==> src/rtl/evt_sched_pkg.sv <==
// Shared definitions for the event readout scheduler: FSM state encoding,
// default sizing and the slot/occupancy widths derived from the default ring size.
package evt_sched_pkg;

  localparam int unsigned N_SLOT_DEF       = 64;
  localparam int unsigned MAX_NEVENT_DEF   = 45;
  localparam int unsigned READ_TIMEOUT_DEF = 4096;

  localparam int unsigned SLOT_W = $clog2(N_SLOT_DEF);
  localparam int unsigned OCC_W  = SLOT_W + 1;

  typedef enum logic [1:0] {
    ST_IDLE  = 2'd0,
    ST_ISSUE = 2'd1,
    ST_WAIT  = 2'd2
  } sched_state_e;

endpackage

==> src/rtl/evt_occupancy_counter.sv <==
// Occupancy counter for the event ring: counts stored, not-yet-retired events,
// flags the full condition and drives the stop throttle with hysteresis around
// MAX_NEVENT (set above, clear below, hold when equal).
module evt_occupancy_counter #(
  parameter int unsigned N_SLOT     = 64,
  parameter int unsigned MAX_NEVENT = 45,
  parameter int unsigned OCC_W      = $clog2(N_SLOT) + 1
) (
  input  logic             clk,
  input  logic             rst,
  input  logic             clr,
  input  logic             inc_req,
  input  logic             dec,
  output logic [OCC_W-1:0] count,
  output logic             full,
  output logic             inc_ok,
  output logic             stop
);

  logic [OCC_W-1:0] count_q, count_d;
  logic             stop_q, stop_d;

  // Next count and throttle state; stop looks at the registered count so it lags by a cycle
  always_comb begin
    full    = (count_q == OCC_W'(N_SLOT));
    inc_ok  = inc_req && !full;
    count_d = count_q;
    stop_d  = stop_q;
    if (clr) begin
      count_d = '0;
      stop_d  = 1'b0;
    end else begin
      if (inc_ok && !dec) begin
        count_d = count_q + 1'b1;
      end else if (!inc_ok && dec) begin
        count_d = count_q - 1'b1;
      end
      if (count_q > OCC_W'(MAX_NEVENT)) begin
        stop_d = 1'b1;
      end else if (count_q < OCC_W'(MAX_NEVENT)) begin
        stop_d = 1'b0;
      end
    end
  end

  // Occupancy and throttle registers
  always_ff @(posedge clk or posedge rst) begin
    if (rst) begin
      count_q <= '0;
      stop_q  <= 1'b0;
    end else begin
      count_q <= count_d;
      stop_q  <= stop_d;
    end
  end

  assign count = count_q;
  assign stop  = stop_q;

endmodule

==> src/rtl/event_readout_scheduler.sv <==
// Event readout scheduler: allocates a ring slot per accepted trigger, issues
// one read request per stored slot (valid/ready), retires the slot on
// read_complete and keeps sticky error flags.
// Optional read watchdog: define EVTSCHED_TIMEOUT_EN to retire a slot whose
// read does not complete within READ_TIMEOUT cycles of WAIT.
module event_readout_scheduler
  import evt_sched_pkg::*;
#(
  parameter int unsigned N_SLOT       = N_SLOT_DEF,
  parameter int unsigned MAX_NEVENT   = MAX_NEVENT_DEF,
  parameter int unsigned READ_TIMEOUT = READ_TIMEOUT_DEF
) (
  input  logic                      clk,
  input  logic                      rst,
  input  logic                      live_rising,
  input  logic                      trig_accepted,
  input  logic                      read_complete,
  output logic                      rd_valid,
  input  logic                      rd_ready,
  output logic [$clog2(N_SLOT)-1:0] rd_slot,
  output logic [$clog2(N_SLOT)-1:0] wr_slot,
  output logic [$clog2(N_SLOT):0]   n_pileup,
  output logic                      stop,
  output logic                      write_overflow,
  output logic                      read_overflow,
  output logic                      timeout_err
);

  localparam int unsigned SW = $clog2(N_SLOT);
  localparam int unsigned OW = SW + 1;

  sched_state_e   state_q, state_d;
  logic [SW-1:0]  rd_ptr_q, rd_ptr_d;
  logic [SW-1:0]  wr_ptr_q, wr_ptr_d;
  logic           write_overflow_q, write_overflow_d;
  logic           read_overflow_q, read_overflow_d;
  logic           retire;
  logic           inc_ok;
  logic           full;
  logic [OW-1:0]  occ;

`ifdef EVTSCHED_TIMEOUT_EN
  localparam int unsigned WD_W = (READ_TIMEOUT > 1) ? $clog2(READ_TIMEOUT) : 1;
  logic [WD_W-1:0] wd_q, wd_d;
  logic            timeout_q, timeout_d;
`endif

  evt_occupancy_counter #(
    .N_SLOT     (N_SLOT),
    .MAX_NEVENT (MAX_NEVENT),
    .OCC_W      (OW)
  ) u_occ (
    .clk     (clk),
    .rst     (rst),
    .clr     (live_rising),
    .inc_req (trig_accepted),
    .dec     (retire),
    .count   (occ),
    .full    (full),
    .inc_ok  (inc_ok),
    .stop    (stop)
  );

  // Read FSM, ring pointers, sticky flags and watchdog; live_rising overrides everything
  always_comb begin
    state_d          = state_q;
    rd_ptr_d         = rd_ptr_q;
    wr_ptr_d         = wr_ptr_q;
    retire           = 1'b0;
    rd_valid         = 1'b0;
    write_overflow_d = write_overflow_q | (trig_accepted & full);
    read_overflow_d  = read_overflow_q | (read_complete & (state_q != ST_WAIT));
`ifdef EVTSCHED_TIMEOUT_EN
    wd_d      = '0;
    timeout_d = timeout_q;
`endif

    if (inc_ok) begin
      wr_ptr_d = wr_ptr_q + 1'b1;
    end

    case (state_q)
      ST_IDLE: begin
        if (occ != '0) begin
          state_d = ST_ISSUE;
        end
      end
      ST_ISSUE: begin
        rd_valid = 1'b1;
        if (rd_ready) begin
          state_d = ST_WAIT;
        end
      end
      ST_WAIT: begin
        if (read_complete) begin
          retire   = 1'b1;
          rd_ptr_d = rd_ptr_q + 1'b1;
          state_d  = ST_IDLE;
        end
`ifdef EVTSCHED_TIMEOUT_EN
        else if (wd_q == WD_W'(READ_TIMEOUT - 1)) begin
          retire    = 1'b1;
          timeout_d = 1'b1;
          rd_ptr_d  = rd_ptr_q + 1'b1;
          state_d   = ST_IDLE;
        end else begin
          wd_d = wd_q + 1'b1;
        end
`endif
      end
      default: begin
        state_d = ST_IDLE;
      end
    endcase

    if (live_rising) begin
      state_d          = ST_IDLE;
      rd_ptr_d         = '0;
      wr_ptr_d         = '0;
      retire           = 1'b0;
      rd_valid         = 1'b0;
      write_overflow_d = 1'b0;
      read_overflow_d  = 1'b0;
`ifdef EVTSCHED_TIMEOUT_EN
      wd_d      = '0;
      timeout_d = 1'b0;
`endif
    end
  end

  // State, pointer and flag registers
  always_ff @(posedge clk or posedge rst) begin
    if (rst) begin
      state_q          <= ST_IDLE;
      rd_ptr_q         <= '0;
      wr_ptr_q         <= '0;
      write_overflow_q <= 1'b0;
      read_overflow_q  <= 1'b0;
    end else begin
      state_q          <= state_d;
      rd_ptr_q         <= rd_ptr_d;
      wr_ptr_q         <= wr_ptr_d;
      write_overflow_q <= write_overflow_d;
      read_overflow_q  <= read_overflow_d;
    end
  end

`ifdef EVTSCHED_TIMEOUT_EN
  // Watchdog counter and sticky timeout flag
  always_ff @(posedge clk or posedge rst) begin
    if (rst) begin
      wd_q      <= '0;
      timeout_q <= 1'b0;
    end else begin
      wd_q      <= wd_d;
      timeout_q <= timeout_d;
    end
  end

  assign timeout_err = timeout_q;
`else
  assign timeout_err = 1'b0;
`endif

  assign rd_slot        = rd_ptr_q;
  assign wr_slot        = wr_ptr_q;
  assign n_pileup       = occ;
  assign write_overflow = write_overflow_q;
  assign read_overflow  = read_overflow_q;

endmodule

==> config.mk <==
export PLATFORM = ihp-sg13g2
export DESIGN_NAME = event_readout_scheduler
export DESIGN_NICKNAME = d
export VERILOG_FILES = /design/src/rtl/evt_sched_pkg.sv /design/src/rtl/evt_occupancy_counter.sv /design/src/rtl/event_readout_scheduler.sv
export SDC_FILE = /design/constraint.sdc
export NUM_CORES = 1
export LEC_CHECK = 0
export ABC_AREA = 1
export BUFFER_PORTS_ARGS = -buffer_cell sg13g2_buf_1
export CAP_MARGIN = 0
export CORE_ASPECT_RATIO = 1.1
export CORE_MARGIN = 25
export CORE_UTILIZATION = 30
export DETAILED_ROUTE_END_ITERATION = 8
export GPL_TIMING_DRIVEN = 0
export PLACE_DENSITY = 0.46
export SLEW_MARGIN = 25
export SYNTH_ARGS = -nofsm -noshare
export SYNTH_HDL_FRONTEND = slang
export SYNTH_SLANG_ARGS = --single-unit
export TNS_END_PERCENT = 50
==> constraint.sdc <==
create_clock -name clk -period 1.4 [get_ports clk]
set_input_delay 0.28 -clock clk [delete_from_list [all_inputs] [get_ports clk]]
set_output_delay 0.28 -clock clk [all_outputs]
set_load 0.02 [all_outputs]
==> ihp-sg13g2_excerpts/config.mk <==
# Excerpt of ihp-sg13g2/config.mk
# A value set with ?= is a default, which the design's own settings replace.
export DONT_USE_CELLS += \
sg13g2_lgcp_1 \
sg13g2_sighold \
sg13g2_slgcp_1 \
sg13g2_dfrbp_2
export IO_PLACER_V ?= Metal2
export IO_PLACER_H ?= Metal3
export CORE_MARGIN ?= 17.5
export PLACE_DENSITY ?= 0.65
export MIN_ROUTING_LAYER    ?= Metal2
export MAX_ROUTING_LAYER    ?= Metal5
==> ihp-sg13g2_excerpts/tech.lef <==
# Excerpt of ihp-sg13g2/lef/sg13g2_tech.lef
LAYER Metal2
  TYPE ROUTING ;
  DIRECTION VERTICAL ;
  PITCH 0.48 ;
  WIDTH 0.20 ;
END Metal2
LAYER Metal3
  TYPE ROUTING ;
  DIRECTION HORIZONTAL ;
  PITCH 0.42 ;
  WIDTH 0.20 ;
END Metal3
LAYER Metal4
  TYPE ROUTING ;
  DIRECTION VERTICAL ;
  PITCH 0.48 ;
  WIDTH 0.20 ;
END Metal4
LAYER Metal5
  TYPE ROUTING ;
  DIRECTION HORIZONTAL ;
  PITCH 0.42 ;
  WIDTH 0.20 ;
END Metal5
# Excerpt of ihp-sg13g2/lef/sg13g2_stdcell.lef
SITE CoreSite
  CLASS CORE ;
  SIZE 0.48 BY 3.78 ;
END CoreSite
==> ihp-sg13g2_excerpts/setRC.tcl <==
# Excerpt of ihp-sg13g2/setRC.tcl
# kohm/um and pF/um, for estimates until the routed wires are extracted.
set_layer_rc -layer Metal2 -resistance 2.53519E-03 -capacitance 1.69121E-04
set_layer_rc -layer Metal3 -resistance 1.54329E-03 -capacitance 1.82832E-04
set_layer_rc -layer Metal4 -resistance 6.31424E-04 -capacitance 1.66454E-04
set_layer_rc -layer Metal5 -resistance 6.84051E-04 -capacitance 8.57431E-05
set_wire_rc -signal -resistance 2.07259E-03 -capacitance 1.73072E-04
set_wire_rc -clock -resistance 2.48603E-03 -capacitance 1.44812E-04
==> ihp-sg13g2_excerpts/cells.lib <==
/* Parts of the Liberty data used for synthesis and timing (excerpt, values as in the source).
   Cells: for some kinds of gate, the type with the most instances after synthesis (run 1). It also
   covers part of the worst setup path after layout (run 1). Delay tables are given for some arcs of
   that path. The other tables are samples, cut to their first index points. Other cells, attributes
   and tables are omitted. */
/* ihp-sg13g2/lib/sg13g2_stdcell_typ_1p20V_25C.lib */
library (sg13g2_stdcell_typ_1p20V_25C) {
  delay_model : table_lookup;
  capacitive_load_unit (1,pf);
  leakage_power_unit : "1pW";
  time_unit : "1ns";
  voltage_unit : "1V";
  nom_temperature : 25;
  nom_voltage : 1.2;
  operating_conditions (sg13g2_stdcell_typ_1p20V_25C) {
    process : 1;
    temperature : 25;
    voltage : 1.2;
  }
  power_lut_template (POWER_7x7ds1) {
    variable_1 : input_transition_time;
    variable_2 : total_output_net_capacitance;
  }
  lu_table_template (TIMING_DELAY_7x7ds1) {
    variable_1 : input_net_transition;
    variable_2 : total_output_net_capacitance;
  }
  power_lut_template (passive_POWER_7x1ds1) {
    variable_1 : input_transition_time;
  }
  cell (sg13g2_buf_8) {
    area : 23.5872;
    pin (X) {
      direction : "output";
      function : "A";
      timing () {
        related_pin : "A";
        timing_sense : positive_unate;
        timing_type : combinational;
        cell_fall (TIMING_DELAY_7x7ds1) {
          index_1 ("0.0186, 0.0966, 0.174, 0.3294, 0.6408, 1.263, 2.5074");
          index_2 ("0.001, 0.1872, 0.312, 0.5184, 0.864, 1.44, 2.4");
          values ( \
            "0.0630408, 0.128584, 0.164302, 0.222447, 0.319423, 0.480942, 0.749679", \
            "0.100198, 0.166951, 0.202729, 0.260967, 0.357986, 0.519298, 0.787991", \
            "0.124937, 0.193854, 0.229647, 0.287936, 0.384826, 0.546217, 0.814808", \
            "0.160674, 0.234479, 0.270332, 0.328381, 0.425315, 0.58644, 0.855168", \
            "0.209615, 0.292884, 0.329405, 0.386781, 0.483137, 0.643491, 0.912004", \
            "0.270826, 0.368124, 0.405768, 0.465241, 0.5607, 0.720198, 0.98756", \
            "0.347584, 0.465706, 0.509064, 0.569767, 0.666411, 0.82741, 1.09411" \
          );
        }
      }
    }
    pin (A) {
      direction : "input";
      capacitance : 0.00856578;
      rise_capacitance : 0.00870885;
      fall_capacitance : 0.00842272;
    }
  }
  cell (sg13g2_dfrbpq_1) {
    area : 48.9888;
    cell_leakage_power : 510.516;
    pin (Q) {
      direction : "output";
      function : "IQ";
    }
    pin (CLK) {
      direction : "input";
      capacitance : 0.00276968;
      rise_capacitance : 0.00296935;
      fall_capacitance : 0.00253673;
      internal_power () {
        rise_power (passive_POWER_7x1ds1) {
          index_1 ("0.0186, 0.0966");
          values ( \
            "0.0110468, 0.0106605" \
          );
        }
      }
    }
    pin (D) {
      direction : "input";
      capacitance : 0.00141962;
      rise_capacitance : 0.00140953;
      fall_capacitance : 0.00142972;
    }
    pin (RESET_B) {
      direction : "input";
      capacitance : 0.00508666;
      rise_capacitance : 0.00509659;
      fall_capacitance : 0.00507838;
    }
    ff (IQ,IQN) {
      clear : "RESET_B'";
      clocked_on : "CLK";
      next_state : "D";
    }
  }
  cell (sg13g2_inv_1) {
    area : 5.4432;
    cell_leakage_power : 63.0032;
    pin (Y) {
      direction : "output";
      function : "!(A)";
    }
    pin (A) {
      direction : "input";
      capacitance : 0.00286745;
      rise_capacitance : 0.0029192;
      fall_capacitance : 0.00281571;
    }
  }
  cell (sg13g2_nand2_1) {
    area : 7.2576;
    cell_leakage_power : 81.2456;
    pin (Y) {
      direction : "output";
      function : "!(A*B)";
      timing () {
        related_pin : "A";
        timing_sense : negative_unate;
        timing_type : combinational;
        cell_fall (TIMING_DELAY_7x7ds1) {
          index_1 ("0.0186, 0.0966, 0.174, 0.3294, 0.6408, 1.263, 2.5074");
          index_2 ("0.001, 0.0234, 0.039, 0.0648, 0.108, 0.18, 0.3");
          values ( \
            "0.0301493, 0.124142, 0.187883, 0.29313, 0.469409, 0.762919, 1.25192", \
            "0.0529312, 0.165599, 0.230177, 0.335584, 0.511926, 0.805905, 1.2946", \
            "0.0657727, 0.201198, 0.27019, 0.377409, 0.55381, 0.84744, 1.33675", \
            "0.083334, 0.257155, 0.338092, 0.455491, 0.636576, 0.930417, 1.41947", \
            "0.108238, 0.339725, 0.442995, 0.58445, 0.789091, 1.09727, 1.58804", \
            "0.142924, 0.458353, 0.594399, 0.778627, 1.03151, 1.38982, 1.91688", \
            "0.191579, 0.617376, 0.80621, 1.05328, 1.38733, 1.84044, 2.47157" \
          );
        }
      }
      internal_power () {
        related_pin : "B";
        rise_power (POWER_7x7ds1) {
          index_1 ("0.0186, 0.0966, 0.174");
          index_2 ("0.001, 0.0234");
          values ( \
            "0.00191815, 0.00206323", \
            "0.00176814, 0.00192937", \
            "0.00188254, 0.00186873" \
          );
        }
      }
    }
    pin (A) {
      direction : "input";
      capacitance : 0.00288593;
      rise_capacitance : 0.00292764;
      fall_capacitance : 0.00284422;
    }
    pin (B) {
      direction : "input";
      capacitance : 0.00297812;
      rise_capacitance : 0.00309603;
      fall_capacitance : 0.0028602;
    }
  }
  cell (sg13g2_nor2_1) {
    area : 7.2576;
    cell_leakage_power : 82.9235;
    pin (Y) {
      direction : "output";
      function : "!(A+B)";
    }
    pin (A) {
      direction : "input";
      capacitance : 0.00304068;
      rise_capacitance : 0.00301218;
      fall_capacitance : 0.00306918;
    }
    pin (B) {
      direction : "input";
      capacitance : 0.00291906;
      rise_capacitance : 0.00299277;
      fall_capacitance : 0.00284534;
    }
  }
  cell (sg13g2_o21ai_1) {
    area : 9.072;
    cell_leakage_power : 126.64;
    pin (Y) {
      direction : "output";
      function : "!((A1+A2)*B1)";
    }
    pin (A1) {
      direction : "input";
      capacitance : 0.00337155;
      rise_capacitance : 0.00346418;
      fall_capacitance : 0.00327892;
    }
    pin (A2) {
      direction : "input";
      capacitance : 0.0033406;
      rise_capacitance : 0.00352754;
      fall_capacitance : 0.00315366;
    }
    pin (B1) {
      direction : "input";
      capacitance : 0.00320963;
      rise_capacitance : 0.00329962;
      fall_capacitance : 0.00311964;
    }
  }
}
The excerpt's cells in the synthesized netlist (run 1)

Cells by type:

| cell type                     | number | area (µm²) |
|---|---|---|
| inv_1                         | 31     | 168.7 |
| nand2_1                       | 29     | 210.5 |
| dfrbpq_1                      | 24     | 1,175.7 |
| nor2_1                        | 19     | 137.9 |
| o21ai_1                       | 14     | 127.0 |
| types not in the excerpt (18) | 61     | 602.4 |
| all cells                     | 178    | 2,422.2 |

Cell delays on the worst setup path of the routed design (run 1)

With extracted wires. A load is pins plus wire; the timer also models wire resistance, so a delay can differ from the table's value at that load.

Path kind: register -> register
Clock arrival at the launching flip-flop: 0.1916 ns

Arcs:

| cell type | timing arc | transitions  | input wire delay (ns) | input slew (ns) | load (pF) | cell delay (ns) | output arrival (ns) |
|---|---|---|---|---|---|---|---|
| dfrbpq_2  | CLK -> Q   | rise -> fall | 0.0000                | 0.0468          | 0.0218    | 0.2085          | 0.4001 |
| nor2_2    | B -> Y     | fall -> rise | 0.0004                | 0.0460          | 0.0179    | 0.0932          | 0.4936 |
| nand2_2   | A -> Y     | rise -> fall | 0.0003                | 0.0918          | 0.0062    | 0.0610          | 0.5550 |
| nor2_2    | A -> Y     | fall -> rise | 0.0000                | 0.0432          | 0.0211    | 0.1087          | 0.6637 |
| nor3_2    | C -> Y     | rise -> fall | 0.0002                | 0.1072          | 0.0090    | 0.0590          | 0.7229 |
| buf_8     | A -> X     | fall -> fall | 0.0000                | 0.0410          | 0.0368    | 0.0862          | 0.8092 |
| nor2_2    | B -> Y     | fall -> rise | 0.0001                | 0.0290          | 0.0109    | 0.0648          | 0.8741 |
| a21oi_2   | B1 -> Y    | rise -> fall | 0.0001                | 0.0633          | 0.0157    | 0.0532          | 0.9274 |
| o21ai_1   | A2 -> Y    | fall -> rise | 0.0002                | 0.0676          | 0.0082    | 0.1287          | 1.0563 |
| nand2_1   | B -> Y     | rise -> fall | 0.0001                | 0.1169          | 0.0084    | 0.0998          | 1.1562 |
| nand2_1   | A -> Y     | fall -> rise | 0.0001                | 0.0672          | 0.0066    | 0.0552          | 1.2114 |
| xor2_1    | B -> X     | rise -> rise | 0.0001                | 0.0444          | 0.0045    | 0.1055          | 1.3170 |
| nand2_1   | A -> Y     | rise -> fall | 0.0001                | 0.0664          | 0.0042    | 0.0593          | 1.3764 |
| o21ai_1   | B1 -> Y    | fall -> rise | 0.0000                | 0.0493          | 0.0016    | 0.0380          | 1.4144 |

Arrival time: 1.4145 ns
Data required time: 1.4645 ns
Path slack: 0.0501 ns

==> results.txt, run 1 <==
crit path cell chain: nor2_2 -> nand2_2 -> nor2_2 -> nor3_2 -> buf_8 -> nor2_2 -> a21oi_2 -> o21ai_1 -> nand2_1 -> nand2_1 -> xor2_1 -> nand2_1 -> o21ai_1
CP bufs+invs: 1
average cell area after synthesis: 13.6 sq um
critical path arrival: 1410 ps
nets@finish: 242
simple-gate share of the synthesized area: 31.3%
H-tree levels: 2
Pwr Density: 749 mW/mm^2
crit path from: u_occ.count[0]$_DFFE_PP0P_
I/O pin cnt: 30
Hold WC Path Type: flip-flop to flip-flop
max-fanout violation count: 0
commonest non-fill, non-tap cells in the layout: buf_1 (51), inv_1 (29), nand2_1 (25)
Tcrit/Tclk final: 96.4%
YS warnings: 1
via count: 1,248
Avg WL per Cell: 21.5 um
Starting DRT DRC Count: 52
largest stage delay on the critical path: 210 ps
Critical Path Start Type: flip-flop
complex-gate fraction of the synthesized area: 9.89%
main combinational cell family by area after synthesis: simple AND/OR/NAND/NOR gates
Worst path depth: 13
GRT Overall Usage: 3.66%
dpl cell area: 0.00267 sq mm
hold_sp: rd_slot[5]$_DFFE_PP0P_
clock sink total: 24
die height: 144 um
Seq/Total Area, Yosys: 48.5%
via density per instance: 5.33
hold_buf cts: 0
Clock Skews: 2.48 ps
# Taps: 0
critical path class: flip-flop to flip-flop
Slowest cell on crit path: dfrbpq_2
core box area: 0.00771 sq mm
CP Capture Type: flip-flop
Cells after Synth: 178
Highest Clock Rate: 741 MHz
grt total ovfl: 0
Synth Register Bits: 24
port bufs: 28
initial antenna violation count: 0
Synth cell types: 23
vias in the first global route: 1,284
worst-path fanout max: 6
first-pass GRT wire length: 7830 um
area of the mapped netlist: 0.00242 sq mm
commonest non-fill, non-tap cell in the layout: buf_1
status: completed
number of fill cells: 513
Reg2Reg Depth: 13
maximum vdd ir drop: 0.00526 V
area share of xor/xnor cells in the synthesized design: 1.20%
crit path to: u_occ.count[4]$_DFFE_PP0P_
root buf cell: buf_4
Final Hold Fails: 0
worst-margin pin slew: 230 ps
hpwl dp: 3940 um
multiplexer share of the synthesized area: 0%
post-route design area: 0.00293 sq mm
top cells by area, synth: dfrbpq_1 (49%), nand2_1 (8.7%), inv_1 (7.0%)
CP top delay family: simple AND/OR/NAND/NOR gates
fin crit period: 1350 ps
Max Buffers Root-to-Sink: 2
CTS Buf Count: 5
CTS tree: built
first-pass iteration count of the detailed router: 4
GP Congestion: 0.500
Reg-to-Reg End: u_occ.count[4]$_DFFE_PP0P_
RSZ-0062 raised after global routing: yes
net count after synthesis: 184
FP Rows: 24
clock insertion delay at the later pin of the skew report: 190 ps
CP required: 1460 ps
Yosys top cell by area: dfrbpq_1
drt total wl: 5030 um
Die ar.: 0.0196 sq mm
Slew headroom: 90.8%
Layout area overhead: 21.0%
MaxCap Viol Count: 0
PnR worst setup slack: 50.1 ps
largest net degree at the start of global routing: 9
pre-CTS setup slack: -241 ps
Leak: 0.307 uW
Die W: 136 um
drc violations: 0
Initial Util: 31.4%
Slew Limit Fails: 0
final setup vio count: 0
top cell type's share of synthesized area: 48.5%
r2r setup slk: 50 ps
Critical R2R Launch: u_occ.count[0]$_DFFE_PP0P_
antenna diode count: 0
CTS clock-pin slew for the worst setup and hold paths: 50 ps
layout cell share with drive strength beyond 1: 16.7%
Final ANT Viol Nets: 0
Yosys cell counts:
master,count
nor2_1,19
a21oi_2,1
nor3_2,1
nand2b_1,5
nand3_1,13
a21oi_1,8
nor2b_1,2
nand2_1,29
a21o_1,2
nand2_2,3
tielo,1
inv_2,1
nand3b_1,1
nor3_1,10
nand4_1,1
dfrbpq_1,24
xor2_1,1
nor2_2,6
o21ai_1,14
inv_4,2
xnor2_1,1
buf_1,2
inv_1,31
cell type report:
type / count / area, sq um / area share [%]
plain buffers: 2 / 14.5 / 0.495
clock buffers: 5 / 72.6 / 2.48
inverters: 34 / 201 / 6.87
multi-input cells: 117 / 1060 / 36.0
flip-flops and latches: 24 / 1190 / 40.6
tie cells: 1 / 7.26 / 0.248
repair buffers: 51 / 388 / 13.3
through the flow:
step	hold slack (ps)	total power [uW]	setup TNS (ps)	utilization, %	instances
after floorplan	322	1640	0	-	178
after global placement	272	1800	-1440	34.1	206
after detailed placement	276	1820	-1470	34.6	212
after CTS	291	2150	0	36.6	224
after global routing	305	2340	-278	38.0	234
final	287	2190	0	38.0	234
power by group:
part	total (uW)	switching, uW	internal [uW]
clock	281	149	132
combinational	701	426	275
sequential	1210	86.7	1130
total	2190	661	1530
how the worst min path moves through the flow:
stage / endpoint / slack (ps) / depth (start not counted)
floorplan: write_overflow$_DFF_PP0_ / 320 / 2
global placement: rd_slot[5]$_DFFE_PP0P_ / 270 / 1
detailed placement: rd_slot[5]$_DFFE_PP0P_ / 280 / 1
CTS: rd_slot[5]$_DFFE_PP0P_ / 290 / 1
global route: state_q[0]$_DFFE_PP0P_ / 310 / 3
finish: rd_slot[5]$_DFFE_PP0P_ / 290 / 1
per-layer routing:
layer   wire [um]  global-route usage, %
Metal3       2140                   5.89
Metal5          0                      0
Metal2       2830                   8.99
Metal4         59                      0
registers in the layout (all words and copies together), names as in the netlist:
name and cells:
u_occ.count 7, rd_slot 6, wr_slot 6, state_q 2, read_overflow 1, u_occ.stop 1
write_overflow 1
cell families (layout without fill, tap and decap cells):
family / after synthesis / in the layout
AND/OR/NAND/NOR: 90 / 90
buffers and inverters: 36 / 92
AO/OA/AOI/OAI: 25 / 25
flip-flops: 24 / 24
XOR/XNOR: 2 / 2
other: 1 / 1
timing repair:
item / 4_1_cts / 5_1_grt
gates resized for setup: 5 / 14
setup buffers: 7 / 12
pin swaps: 6 / 10
endpoints found under the setup margin: 7 / 9
No activity file was read; power rests on OpenSTA's default activity.
==> inputs of run 2 (changes only) <==
==> constraint.sdc (replaced) <==
create_clock -name clk -period 1.25 [get_ports clk]
set_input_delay 0.25 -clock clk [delete_from_list [all_inputs] [get_ports clk]]
set_output_delay 0.25 -clock clk [all_outputs]
set_load 0.02 [all_outputs]
==> run 2 against run 1 <==
The flow now finishes with violations (negative setup slack). Cell count increased by 6.0%. Maximum frequency grew 1.3%. Wire length rose by 3.5%. Cell area increased by 4.8%. Global-route usage increased by 0.087 points. Register-to-register slack worse by 130 ps. Combinational power rose by 26%. First-iteration DRC count is 3.8% higher. Critical endpoint is now u_occ.count[5]$_DFFE_PP0P_. Largest power group unchanged. Sequential share of layout area shrank 1.8 points. Clock skew increased by 1.4 ps.
==> results.txt, run 2 (synthesis results as in run 1) <==
critical path class: flip-flop to flip-flop (unchanged)
CP Capture Type: flip-flop (unchanged)
Critical Path Start Type: flip-flop (unchanged)
layout cell share with drive strength beyond 1: 20.2% (was 16.7%)
clock sink total: 24 (unchanged)
max FFs per register: 7 (unchanged)
CTS tree: built (unchanged)
max-fanout violation count: 0 (unchanged)
final setup vio count: 4 (was 0)
first-pass GRT wire length: 8210 um (was 7830 um)
clock insertion delay at the later pin of the skew report: 190 ps (about the same)
worst hold stages: 3 (was 1)
# Taps: 0 (unchanged)
Leak: 0.298 uW (was 0.307 uW)
Slew Limit Fails: 0 (unchanged)
RSZ-0062 raised after global routing: yes (unchanged)
largest net degree at the start of global routing: 9 (unchanged)
Worst path depth: 14 (was 13)
dpl cell area: 0.00268 sq mm (was 0.00267 sq mm)
Die ar.: 0.0196 sq mm (unchanged)
Starting DRT DRC Count: 54 (was 52)
CP top delay family: simple AND/OR/NAND/NOR gates (unchanged)
status: complete, but fails checks (was completed)
via density per instance: 5.24 (was 5.33)
vias in the first global route: 1,296 (was 1,284)
first-pass iteration count of the detailed router: 4 (unchanged)
FP Rows: 24 (unchanged)
Highest Clock Rate: 750 MHz (was 741 MHz)
Final ANT Viol Nets: 0 (unchanged)
failing checks: negative setup slack
root buf cell: buf_4 (unchanged)
H-tree levels: 2 (unchanged)
drt total wl: 5210 um (was 5030 um)
hpwl dp: 3950 um (was 3940 um)
wire length on Metal2: 2950 um (was 2830 um)
nets@finish: 254 (was 242)
Final Hold Fails: 0 (unchanged)
initial antenna violation count: 0 (unchanged)
Initial Util: 31.4% (unchanged)
Pwr Density: 832 mW/mm^2 (was 749 mW/mm^2)
commonest non-fill, non-tap cell in the layout: buf_1 (unchanged)
wire length on Metal3: 2230 um (was 2140 um)
maximum vdd ir drop: 0.00368 V (was 0.00526 V)
I/O pin cnt: 30 (unchanged)
Reg2Reg Depth: 14 (was 13)
commonest non-fill, non-tap cells in the layout: buf_1 (64), inv_1 (23), nand2_1 (22) (was buf_1 (51), inv_1 (29), nand2_1 (25))
CP required: 1330 ps (was 1460 ps)
pre-CTS setup slack: -355 ps (was -241 ps)
Avg WL per Cell: 21.0 um (was 21.5 um)
CP bufs+invs: 1 (unchanged)
die height: 144 um (unchanged)
Slowest cell on crit path: dfrbpq_2 (unchanged)
setup TNS: -315 ps (was 0 ps)
core box area: 0.00771 sq mm (unchanged)
Max Buffers Root-to-Sink: 2 (unchanged)
fin crit period: 1330 ps (was 1350 ps)
Layout area overhead: 26.7% (was 21.0%)
port bufs: 28 (unchanged)
GRT Overall Usage: 3.74% (was 3.66%)
grt total ovfl: 0 (unchanged)
CTS Buf Count: 5 (unchanged)
via count: 1,299 (was 1,248)
post-route design area: 0.00307 sq mm (was 0.00293 sq mm)
hold_buf cts: 0 (unchanged)
antenna diode count: 0 (unchanged)
largest stage delay on the critical path: 200 ps (was 210 ps)
Hold WC Path Type: input port to flip-flop (was flip-flop to flip-flop)
worst-margin pin slew: 238 ps (was 230 ps)
PnR worst setup slack: -83.3 ps (was 50.1 ps)
Clock Skews: 3.91 ps (was 2.48 ps)
Slew headroom: 90.5% (was 90.8%)
Die W: 136 um (unchanged)
Metal4 wire len: 24 um (was 59 um)
CTS clock-pin slew for the worst setup and hold paths: 50 ps (about the same)
worst-path fanout max: 7 (was 6)
GP Congestion: 0.510 (was 0.500)
drc violations: 0 (unchanged)
critical path arrival: 1410 ps (about the same)
crit path cell chain: nor2_2 -> nand2_2 -> nor2_2 -> nor3_2 -> buf_8 -> nor2_2 -> a21oi_2 -> o21ai_1 -> nand2_1 -> nand3_1 -> nand2_1 -> nand2_1 -> nand3_1 -> nand2_1 (was nor2_2 -> nand2_2 -> nor2_2 -> nor3_2 -> buf_8 -> nor2_2 -> a21oi_2 -> o21ai_1 -> nand2_1 -> nand2_1 -> xor2_1 -> nand2_1 -> o21ai_1)
CP dominant cell by count: nand2_1
MaxCap Viol Count: 0 (unchanged)
Tcrit/Tclk final: 107% (was 96.4%)
## run 2: cell types whose count changed in the layout (fill, tap and decap cells not counted)
cell     delta
buf_1      +13
buf_2       -1
buf_4       +2
inv_1       -6
inv_2       +6
nand2_1     -3
nand2_2     +3
nor2_1      -1
nor2_2      +1
## run 2: metal layers
| layer | vias to the layer above | part of all wire, % | GRT usage, % |
|---|---|---|---|
| Metal2 | 576 | 57 | 9.19 |
| Metal5 | - | 0 | 0 |
| Metal4 | 0 | 0.46 | 0 |
| Metal3 | 8 | 43 | 6.04 |
| Metal1 | 715 | - | - |
## run 2: worst register-to-register path: cells and delay by family, from the launching register on
kind	cells	stage delay (ps)
simple gates	11	740
flops	1	200
compound gates	2	180
buf+inv	1	90
## run 2: metrics by stage
stage                     total power (uW)  hold WS [ps]  util (%)  instances
after CTS                             2510           257      38.5        240
after global routing                  2710           275      39.8        248
after detailed placement              2070           279      34.8        211
final                                 2550           267      39.8        248
after floorplan                       1860           320         -        178
after global placement                2050           271      34.3        206
## run 2: what timing repair did
item / in CTS / in global routing
endpoints found under the hold margin: 0 / 0
gates resized for setup: 7 / 15
pin swaps: 11 / 11
setup buffers: 24 / 8
setup endpoints to repair: 8 / 10
## run 2: layout make-up
class,instances,area (sq um)
buffer,2,14.5
fill,520,4640
inverter,34,212
tie,1,7.26
sequential,24,1190
timing repair buffer,63,488
clock buffer,7,87.1
multi-input combinational,117,1070
## run 2: path summary, 6_finish.rpt
| path | startpoint | end | slack, ps |
|---|---|---|---|
| worst max-delay path | u_occ.count[1]$_DFFE_PP0P_ | u_occ.count[5]$_DFFE_PP0P_ | -80 |
| worst min-delay path | rd_ready | state_q[0]$_DFFE_PP0P_ | 270 |
| worst max register to register | u_occ.count[1]$_DFFE_PP0P_ | u_occ.count[5]$_DFFE_PP0P_ | -80 |
| worst min register to register | wr_slot[5]$_DFFE_PP0P_ | wr_slot[5]$_DFFE_PP0P_ | 290 |
| max in group asynchronous | rst | u_occ.count[4]$_DFFE_PP0P_ | 540 |
| min in group asynchronous | rst | u_occ.count[5]$_DFFE_PP0P_ | 410 |
## run 2: report_power, final
| group | internal (uW) | switching, uW |
|---|---|---|
| Clock | 166 | 173 |
| Combinational | 349 | 532 |
| Sequential | 1260 | 75.2 |
| Total | 1770 | 781 |
==> inputs of run 3 (changes only) <==
--- a/config.mk
+++ b/config.mk
@@ -9,7 +9,7 @@
 export BUFFER_PORTS_ARGS = -buffer_cell sg13g2_buf_1
 export CAP_MARGIN = 0
 export CORE_ASPECT_RATIO = 1.1
-export CORE_MARGIN = 25
+export CORE_MARGIN = 24
 export CORE_UTILIZATION = 30
 export DETAILED_ROUTE_END_ITERATION = 8
 export GPL_TIMING_DRIVEN = 0
==> run 3 against run 2 <==
The flow still finishes with violations (negative setup slack). First-iteration DRC count grew 98%. Worst hold slack lost 3.2 ps. Sequential power is essentially flat. Global-route usage grew 0.70 points. Cell area grew 5.8%. Sequential share of layout area shrank 2.1 points. Non-clock buffer count grew 18. Critical endpoint is now rd_valid. Largest power group unchanged.
==> results.txt, run 3 (synthesis results as in run 1) <==
layout cell share with drive strength beyond 1: 21.3% (was 20.2%)
CTS tree: built (unchanged)
FF+latch area: 0.00119 sq mm (unchanged)
maximum vdd ir drop: 0.00445 V (was 0.00368 V)
clock insertion delay at the later pin of the skew report: 200 ps (was 190 ps)
dpl cell area: 0.00268 sq mm (unchanged)
final setup vio count: 7 (was 4)
PnR worst setup slack: -157 ps (was -83.3 ps)
failing checks: negative setup slack (unchanged)
largest net degree at the start of global routing: 9 (unchanged)
Max Buffers Root-to-Sink: 2 (unchanged)
first-pass GRT wire length: 9140 um (was 8210 um)
Clock Skews: 2.97 ps (was 3.91 ps)
antenna diode count: 0 (unchanged)
r2r setup slk: -80 ps (about the same)
root buf cell: buf_4 (unchanged)
CP required: 1000 ps (was 1330 ps)
die height: 142 um (was 144 um)
H-tree levels: 2 (unchanged)
worst-path fanout max: 5 (was 7)
Leak: 0.288 uW (was 0.298 uW)
Critical Path Start Type: flip-flop (unchanged)
via density per instance: 5.06 (was 5.24)
commonest non-fill, non-tap cells in the layout: buf_1 (80), inv_1 (23), nand2_1 (19) (was buf_1 (64), inv_1 (23), nand2_1 (22))
Die ar.: 0.0190 sq mm (was 0.0196 sq mm)
initial antenna violation count: 0 (unchanged)
grt total ovfl: 0 (unchanged)
nets@finish: 272 (was 254)
drc violations: 0 (unchanged)
Multi-input gate area: 0.00109 sq mm (was 0.00107 sq mm)
Slew headroom: 90.8% (was 90.5%)
FP Rows: 24 (unchanged)
Tcrit/Tclk final: 113% (was 107%)
CP Capture Type: primary output (was flip-flop)
setup TNS: -462 ps (was -315 ps)
vias in the first global route: 1,417 (was 1,296)
max FFs per register: 7 (unchanged)
Starting DRT DRC Count: 107 (was 54)
max-fanout violation count: 0 (unchanged)
Finished Layout Cells: 267 (was 248)
GP Congestion: 0.473 (was 0.510)
Core Util, Final: 41.9% (was 39.8%)
Hold WC Path Type: input port to flip-flop (unchanged)
hold_buf cts: 0 (unchanged)
commonest non-fill, non-tap cell in the layout: buf_1 (unchanged)
core box area: 0.00775 sq mm (was 0.00771 sq mm)
critical path arrival: 1160 ps (was 1410 ps)
GRT Overall Usage: 4.44% (was 3.74%)
number of fill cells: 529 (was 520)
first-pass iteration count of the detailed router: 4 (unchanged)
port bufs: 28 (unchanged)
Final ANT Viol Nets: 0 (unchanged)
Die W: 134 um (was 136 um)
drt total wl: 5830 um (was 5210 um)
Highest Clock Rate: 711 MHz (was 750 MHz)
RSZ-0062 raised after global routing: yes (unchanged)
Layout area overhead: 34.1% (was 26.7%)
post-route design area: 0.00325 sq mm (was 0.00307 sq mm)
status: complete, but fails checks (unchanged)
Slew Limit Fails: 0 (unchanged)
# Taps: 0 (unchanged)
worst-margin pin slew: 230 ps (was 238 ps)
critical path class: flip-flop to primary output (was flip-flop to flip-flop)
Final Hold Fails: 0 (unchanged)
MaxCap Viol Count: 0 (unchanged)
CTS clock-pin slew for the worst setup and hold paths: 50 ps (about the same)
Placed Cells incl. Taps: 211 (unchanged)
hpwl dp: 4070 um (was 3950 um)
Avg WL per Cell: 21.8 um (was 21.0 um)
via count: 1,352 (was 1,299)
CTS Buf Count: 5 (unchanged)
fin crit period: 1410 ps (was 1330 ps)
clock sink total: 24 (unchanged)
Pwr Density: 815 mW/mm^2 (was 832 mW/mm^2)
Initial Util: 31.2% (was 31.4%)
I/O pin cnt: 30 (unchanged)
pre-CTS setup slack: -402 ps (was -355 ps)
==> run 3: cell count changes in the layout (fill, tap and decap cells not counted) <==
cell	previous run	this run
buf_2	0	2
nand2_2	10	13
nand2_1	22	19
buf_1	64	80
a21oi_1	8	7
inv_4	2	3
inv_2	9	8
buf_8	1	2
a21oi_2	1	2
==> run 3: final timing paths <==
check / start / to / depth (start not counted)
min reg2reg: write_overflow$_DFF_PP0_ / write_overflow$_DFF_PP0_ / 2
min in group asynchronous: rst / u_occ.count[4]$_DFFE_PP0P_ / 3
min: rd_ready / state_q[0]$_DFFE_PP0P_ / 3
max reg2reg: u_occ.count[2]$_DFFE_PP0P_ / u_occ.count[4]$_DFFE_PP0P_ / 13
max: state_q[1]$_DFFE_PP0P_ / rd_valid / 8
max in group asynchronous: rst / wr_slot[4]$_DFFE_PP0P_ / 4
==> run 3: cell type report <==
class                   instances  area share, %
tie cells                       1          0.223
multi-input cells             117           33.5
repair buffers                 81           19.7
clock buffers                   8           2.91
plain buffers                   2          0.447
inverters                      34           6.65
flip-flops and latches         24           36.6
==> run 3: report_power, final <==
part	total, uW	switching (uW)	internal [uW]
combinational	957	566	391
clock	355	180	175
sequential	1340	76.7	1260
total	2650	822	1820
==> run 3: repair_timing <==
action	in CTS	in global routing
endpoints found under the setup margin	8	14
setup buffers	38	17
pin swaps	13	11
gates resized for setup	14	19
==> run 3: layer usage <==
metal	routed length, um	up-vias	global-route usage, %
Metal5	0	-	0
Metal4	115	0	0
Metal3	2260	15	6.51
Metal2	3450	581	11.9
Metal1	-	756	-
==> run 3: through the flow <==
step                      power [uW]  hold slack (ps)
after floorplan                 1860              320
after global placement          2050              272
after detailed placement        2070              274
after CTS                       2590              251
after global routing            2830              259
final                           2650              264
==> run 3: critical path, cell delays in order, from the launching register on <==
cell and delay, ps:
dfrbpq_2 210, buf_1 90, buf_1 80, buf_1 70, buf_1 60, buf_1 60, buf_1 60, nor3_1 180
buf_2 160
